**config.mk**
```make
export PLATFORM = asap7
export DESIGN_NAME = vert_mac_col_scheduler
export DESIGN_NICKNAME = d
export VERILOG_FILES = /design/src/rtl/vert_mac_col_scheduler.sv
export SDC_FILE = /design/constraint.sdc
export NUM_CORES = 1
export LEC_CHECK = 0
export BUFFER_PORTS_ARGS = -buffer_cell BUFx2_ASAP7_75t_R
export CORE_MARGIN = 3
export CORE_UTILIZATION = 60
export CORNER = TC
export CTS_BUF_LIST = BUFx8_ASAP7_75t_R
export DETAILED_ROUTE_END_ITERATION = 12
export PLACE_DENSITY = 0.88
export SLEW_MARGIN = 20
export SYNTH_ARGS = -nofsm -noshare
export SYNTH_HDL_FRONTEND = slang
export SYNTH_SLANG_ARGS = --single-unit
```
**constraint.sdc**
```tcl
# times in ps, capacitances in fF
create_clock -name clk -period 425 [get_ports clk]
set_clock_uncertainty 15 [all_clocks]
set_input_delay 85 -clock clk [delete_from_list [all_inputs] [get_ports clk]]
set_output_delay 85 -clock clk [all_outputs]
set_load 5 [all_outputs]
```
**src/rtl/vert_mac_col_scheduler.sv**
```systemverilog
`default_nettype none
// ============================================================================
// Module      : vert_mac_col_scheduler
// Description : Sequences one bit-serial vertical MAC tile. Walks the weight
//               bit-columns MSB->LSB and skips columns that the mask marks as
//               empty. Drives column_idx/is_msb/en_acc/load_accum into the MAC
//               array. A single drain cycle flushes the MAC's two-stage
//               (psum -> accum) pipeline. Issue stalls while the column
//               operands are missing (col_valid low).
// Ports       : clk, reset      - clock, synchronous active-high reset
//               start, col_mask - tile request; mask latched on accept
//               col_valid       - operands for column_idx present at the MAC
//               busy            - not idle
//               en_acc          - MAC enable
//               load_accum      - MAC reloads its accumulator from accum_prev
//               column_idx      - current column / metadata read index
//               is_msb          - issuing column NUM_COL-1
//               col_ack         - column consumed this cycle
//               done            - one-cycle pulse, MAC result is final
// Revision    : 1.0 - initial release
// ============================================================================
module vert_mac_col_scheduler #(
    parameter int NUM_COL = 8,
    parameter int COL_W   = $clog2(NUM_COL)
) (
    input  logic               clk,
    input  logic               reset,
    input  logic               start,
    input  logic [NUM_COL-1:0] col_mask,
    input  logic               col_valid,
    output logic               busy,
    output logic               en_acc,
    output logic               load_accum,
    output logic [COL_W-1:0]   column_idx,
    output logic               is_msb,
    output logic               col_ack,
    output logic               done
);

    localparam logic [1:0] c_ST_IDLE  = 2'd0;
    localparam logic [1:0] c_ST_ISSUE = 2'd1;
    localparam logic [1:0] c_ST_DRAIN = 2'd2;
    localparam logic [1:0] c_ST_DONE  = 2'd3;

    localparam logic [COL_W-1:0]   c_MSB_IDX  = COL_W'(NUM_COL - 1);
    localparam logic [NUM_COL-1:0] c_MSB_ONLY = {1'b1, {(NUM_COL-1){1'b0}}};

    logic [1:0]         r_state;
    logic [1:0]         w_state_nxt;
    logic [NUM_COL-1:0] r_rem_mask;
    logic [NUM_COL-1:0] w_rem_mask_nxt;
    logic [1:0]         r_issue_cnt;
    logic [1:0]         w_issue_cnt_nxt;
    logic [1:0]         w_issue_cnt_inc;
    logic [COL_W-1:0]   w_hi_idx;
    logic [NUM_COL-1:0] w_hi_onehot;
    logic [NUM_COL-1:0] w_rem_after_ack;

    // Highest set bit of the remaining mask; the later (higher) index wins.
    always_comb begin
        w_hi_idx = '0;
        for (int i = 0; i < NUM_COL; i++) begin
            if (r_rem_mask[i]) begin
                w_hi_idx = COL_W'(i);
            end
        end
    end

    assign w_hi_onehot     = NUM_COL'(1) << w_hi_idx;
    assign w_rem_after_ack = r_rem_mask & ~w_hi_onehot;

    // The counter only has to tell the 1st, 2nd and later en_acc cycles apart.
    assign w_issue_cnt_inc = (r_issue_cnt == 2'd2) ? 2'd2 : r_issue_cnt + 2'd1;

    always_ff @(posedge clk) begin
        if (reset) begin
            r_state     <= c_ST_IDLE;
            r_rem_mask  <= '0;
            r_issue_cnt <= 2'd0;
        end else begin
            r_state     <= w_state_nxt;
            r_rem_mask  <= w_rem_mask_nxt;
            r_issue_cnt <= w_issue_cnt_nxt;
        end
    end

    always_comb begin
        w_state_nxt     = r_state;
        w_rem_mask_nxt  = r_rem_mask;
        w_issue_cnt_nxt = r_issue_cnt;
        busy            = 1'b0;
        en_acc          = 1'b0;
        load_accum      = 1'b0;
        column_idx      = '0;
        is_msb          = 1'b0;
        col_ack         = 1'b0;
        done            = 1'b0;

        case (r_state)
            c_ST_IDLE: begin
                if (start) begin
                    w_state_nxt = c_ST_ISSUE;
                    // An empty mask still issues the MSB column, so the
                    // accumulator is always reloaded from accum_prev.
                    w_rem_mask_nxt  = (col_mask == '0) ? c_MSB_ONLY : col_mask;
                    w_issue_cnt_nxt = 2'd0;
                end
            end

            c_ST_ISSUE: begin
                busy       = 1'b1;
                column_idx = w_hi_idx;
                is_msb     = (w_hi_idx == c_MSB_IDX);
                // Without operands the whole MAC pipeline freezes, and the
                // column is held.
                if (col_valid) begin
                    en_acc          = 1'b1;
                    col_ack         = 1'b1;
                    load_accum      = (r_issue_cnt == 2'd1);
                    w_rem_mask_nxt  = w_rem_after_ack;
                    w_issue_cnt_nxt = w_issue_cnt_inc;
                    if (w_rem_after_ack == '0) begin
                        w_state_nxt = c_ST_DRAIN;
                    end
                end
            end

            c_ST_DRAIN: begin
                // This cycle moves the last psum into accum. It becomes the
                // load cycle when the tile issued only a single column.
                busy            = 1'b1;
                en_acc          = 1'b1;
                load_accum      = (r_issue_cnt == 2'd1);
                w_issue_cnt_nxt = w_issue_cnt_inc;
                w_state_nxt     = c_ST_DONE;
            end

            c_ST_DONE: begin
                busy        = 1'b1;
                done        = 1'b1;
                w_state_nxt = c_ST_IDLE;
            end

            default: begin
                w_state_nxt = c_ST_IDLE;
            end
        endcase
    end

endmodule
`default_nettype wire
```
==> summary by stage <==
Clocking
The clock transition time at the flip-flop clock pins of the worst setup and hold paths is 12 ps. The depth of the CTS H-tree is 1. Buffers inserted during clock tree synthesis total 3. TritonCTS built the clock tree. The number of hold buffers added after cts is 0. For the worst-skew pair, the clock arrives at the later sink with an insertion delay of ~42 ps.

The count of instances resized after the clock tree is built is 0. The buffer depth of the longest clock path is 2. The clock root buffer is BUFx8. The number of clock sinks is 12. The post-CTS setup buffer count is 0.

Logic synthesis
The number of register bits inferred by synthesis is 12. The post-synth net total is 116. The largest total area in the synthesized netlist belongs to DFFHQNx1. The number of warning messages in the yosys log is 1. The share of the Yosys chip area taken by registers is 0.286. By area the synthesized netlist is led by DFFHQNx1, OA211x2, AND3x1. Synthesis handed over a netlist of approximately 100 instances. The portion of synthesized cell area occupied by the leading cell type is 0.286. Averaged over all synthesized cells, the footprint is 0.118 µm².

Counting instances in the post-synthesis netlist gives the leading cell types as DFFHQNx1, INVx1. The cell area that synthesis handed to floorplanning was between 10 and 15 µm². The predominant post-synthesis flop cell is DFFHQNx1. Yosys instantiated no cell more often than DFFHQNx1.

In the synthesized netlist the async set-or-reset flop fraction comes to 0. Counting distinct cell types in the post-synthesis netlist gives 21.

Power and ir drop
For this design the static power due to leakage is approximately 12 nW. The maximum VDD drop is about 2.8 mV. The ratio of total power to cell area is 8620 nW/µm².

Timing
The remaining max-slew budget at the tightest pin is 0.700. Setup repair after global routing left no endpoint under its margin. The total negative slack for setup checks is 0 ps.

Based on the critical path, the design can be clocked at up to around 2800 MHz. After layout, the minimum clock period comes to roughly 360 ps. At the pin with the least slew margin, the transition time is between 90 and 100 ps.

The number of max-slew violations in the final report is 0. Setup violations remaining at the end of the flow were counted as 0. The count of endpoints failing hold in the final timing report is 0. Of the available clock period, the critical path in the final layout requires 0.855.

GRT
The total congestion overflow after global routing is 0. The number of global-route vias before repair is roughly 950. Entering global routing, the biggest net connects 12 pins.

In the global route stage, overall resource usage came out at 0.0308. The first global-routing pass estimated around 440 µm of wire.

Setup path
The signal on the critical path passes through INVx2 -> AND3x1 -> AO21x1 -> AND3x1 -> BUFx2. The delay of the slowest cell on the worst path is roughly 80 ps. The data arrival time at the worst-slack endpoint is approximately 260 ps. Of all nets on the critical path, the largest fanout is 9. At the worst endpoint, the required time is 325 ps.

STA classifies the critical path startpoint as a flip-flop. The number of cells traversed by the worst register-to-register path is 5. The start of the worst register-to-register path is r_state[0]$_SDFFE_PP0P_.

The worst register-to-register path ends at r_rem_mask[2]$_SDFFE_PP0P_. The category of the most critical setup path is flip-flop to output pin. Setup slack on the worst reg-to-reg path comes out at roughly 160 ps.

The timing endpoint of the critical path is load_accum. The critical path contains buffers and inverters numbering 2 combined. In this run the worst setup path begins at r_state[0]$_SDFFE_PP0P_.

The kind of cell adding the most delay to the critical path is flip-flops. The number of gates on the worst path with buffers counted is 5. The critical path's slowest cell is DFFHQNx1. The cell that appears most often on the critical path is AND3x1. The worst setup path is captured at an output pin.

Place
The number of placed instances, taps included is 147. The wire-length estimate of the detail-placed layout is roughly 230 µm. The routability congestion estimate is about 0.5. Input and output buffers added on the ports amount to 20.

Routing
The wire length per cell after detailed routing is 1.86 µm. The initial detailed-routing violation count is 21. The number of detailed-route iterations in the first pass is 2. The number of DRC violations after detailed routing is 0.

The via total after detailed routing is around 1000. The routed wire length is approximately 280 µm. In the routed layout, each cell is associated on average with a via count of 6.74.

Once detail routing completed, the nets flagged for antenna violations numbered 0.

Die
From bottom edge to top edge, the die measures 10.5 µm. For this configuration, the core starts out at a cell density of 0.675. The die covers about 110 µm². 21 I/O pins were placed. The area of the core is 18.2 µm².

The floorplan step set the die width to roughly 11 µm. In this run the core area contains 15 standard-cell rows.

Run
Max-cap violations in this run came to 0.

Worst hold path
The min-delay analysis places its worst path in the category flip-flop to flip-flop.

Finish
The number of nets at the end of the flow is approximately 130. The footprint of the flip-flops and latches is roughly 3.5 µm². The multi-input combinational cell area is around 7.5 µm². The layout cell share with drive strength beyond 1 is 0.375. The final cell count without fillers is 150. The count of antenna diodes in the layout is 0. After filler insertion, the fill cell instance count of the layout stands at a little over 80. Relative to the synthesized area, the layout overhead comes to 17.3%.

Status
The flow ran to the end, and the final reports show no timing, DRC or antenna violations.
[cell families (layout without fill, tap and decap cells)]
kind of cell | Yosys count | in the layout | synth area share
and+or+nand+nor | 38 | 38 | 0.280
DFF | 12 | 12 | 0.286
buffers and inverters | 19 | 35 | 0.105
AOI/OAI and AO/OA | 34 | 34 | 0.319
adders and majority gates | 1 | 1 | 0.0107
[sequential cells by signal (all words and copies together) (netlist names)]
signal,flops
r_state,2
r_rem_mask,8
r_issue_cnt,2
[metal layers]
layer  wire length, µm  vias up  share of wire  global-route usage
M7                   0        -              0                   0
M4                  51       18           0.18              0.0254
M5                  14        0          0.050              0.0113
M6                   0        0              0                   0
M1                   -      398              -                   -
M3                 136       89           0.49              0.0601
M2                  77      506           0.28              0.0542
[worst min path at each step]
| stage | startpoint | to | slack (ps) | cells past startpoint |
|---|---|---|---|---|
| after global placement | r_rem_mask[0]$_SDFFE_PP0P_ | r_rem_mask[0]$_SDFFE_PP0P_ | 44 | 1 |
| after detailed placement | r_rem_mask[0]$_SDFFE_PP0P_ | r_rem_mask[0]$_SDFFE_PP0P_ | 44 | 1 |
| after global routing | r_rem_mask[0]$_SDFFE_PP0P_ | r_rem_mask[0]$_SDFFE_PP0P_ | 46 | 1 |
| final | r_rem_mask[0]$_SDFFE_PP0P_ | r_rem_mask[0]$_SDFFE_PP0P_ | 45 | 1 |
| after CTS | r_rem_mask[0]$_SDFFE_PP0P_ | r_rem_mask[0]$_SDFFE_PP0P_ | 44 | 1 |
| after floorplan | r_rem_mask[0]$_SDFFE_PP0P_ | r_rem_mask[0]$_SDFFE_PP0P_ | 41 | 1 |
[per-stage QoR]
step / hold WS (ps) / setup slack [ps] / total power, mW / cell area (µm²) / util
floorplan: 41.3 / 99.3 / 0.0838 / 12.2 / -
global placement: 44.1 / 116 / 0.0884 / 13.8 / 0.762
detailed placement: 43.9 / 111 / 0.0890 / 13.8 / 0.762
CTS: 44.3 / 64.3 / 0.123 / 14.4 / 0.791
global route: 45.7 / 55.3 / 0.127 / 14.4 / 0.791
finish: 44.5 / 61.5 / 0.124 / 14.4 / 0.791
[layout make-up]
type                            instances  area share
Clock buffer                            3      0.0365
Inverter                               12      0.0376
Multi-Input combinational cell         73       0.520
Sequential cell                        12       0.244
Tap cell                               30      0.0609
Timing Repair Buffer                   20       0.102
[power breakdown]
part	total (mW)	internal [mW]	leakage [nW]	switching [mW]
Combinational	0.0434	0.0202	8.48	0.0232
Clock	0.0354	0.0239	0.716	0.0115
Sequential	0.0450	0.0390	2.69	0.00595
[placed cells by master, fill, tap and decap left out, drive strengths merged]
cell and instances:
MAJ 1, AOI21 6, NOR2 5, AND4 3, AO21 7, AND3 8, INV 12, OA211 8
AND2 4, OA21 6, OR4 2, BUF 23, AOI211 4, DFFHQN 12, NAND2 8, OR3 8
OAI21 3
No activity file was read; power rests on OpenSTA's default activity.
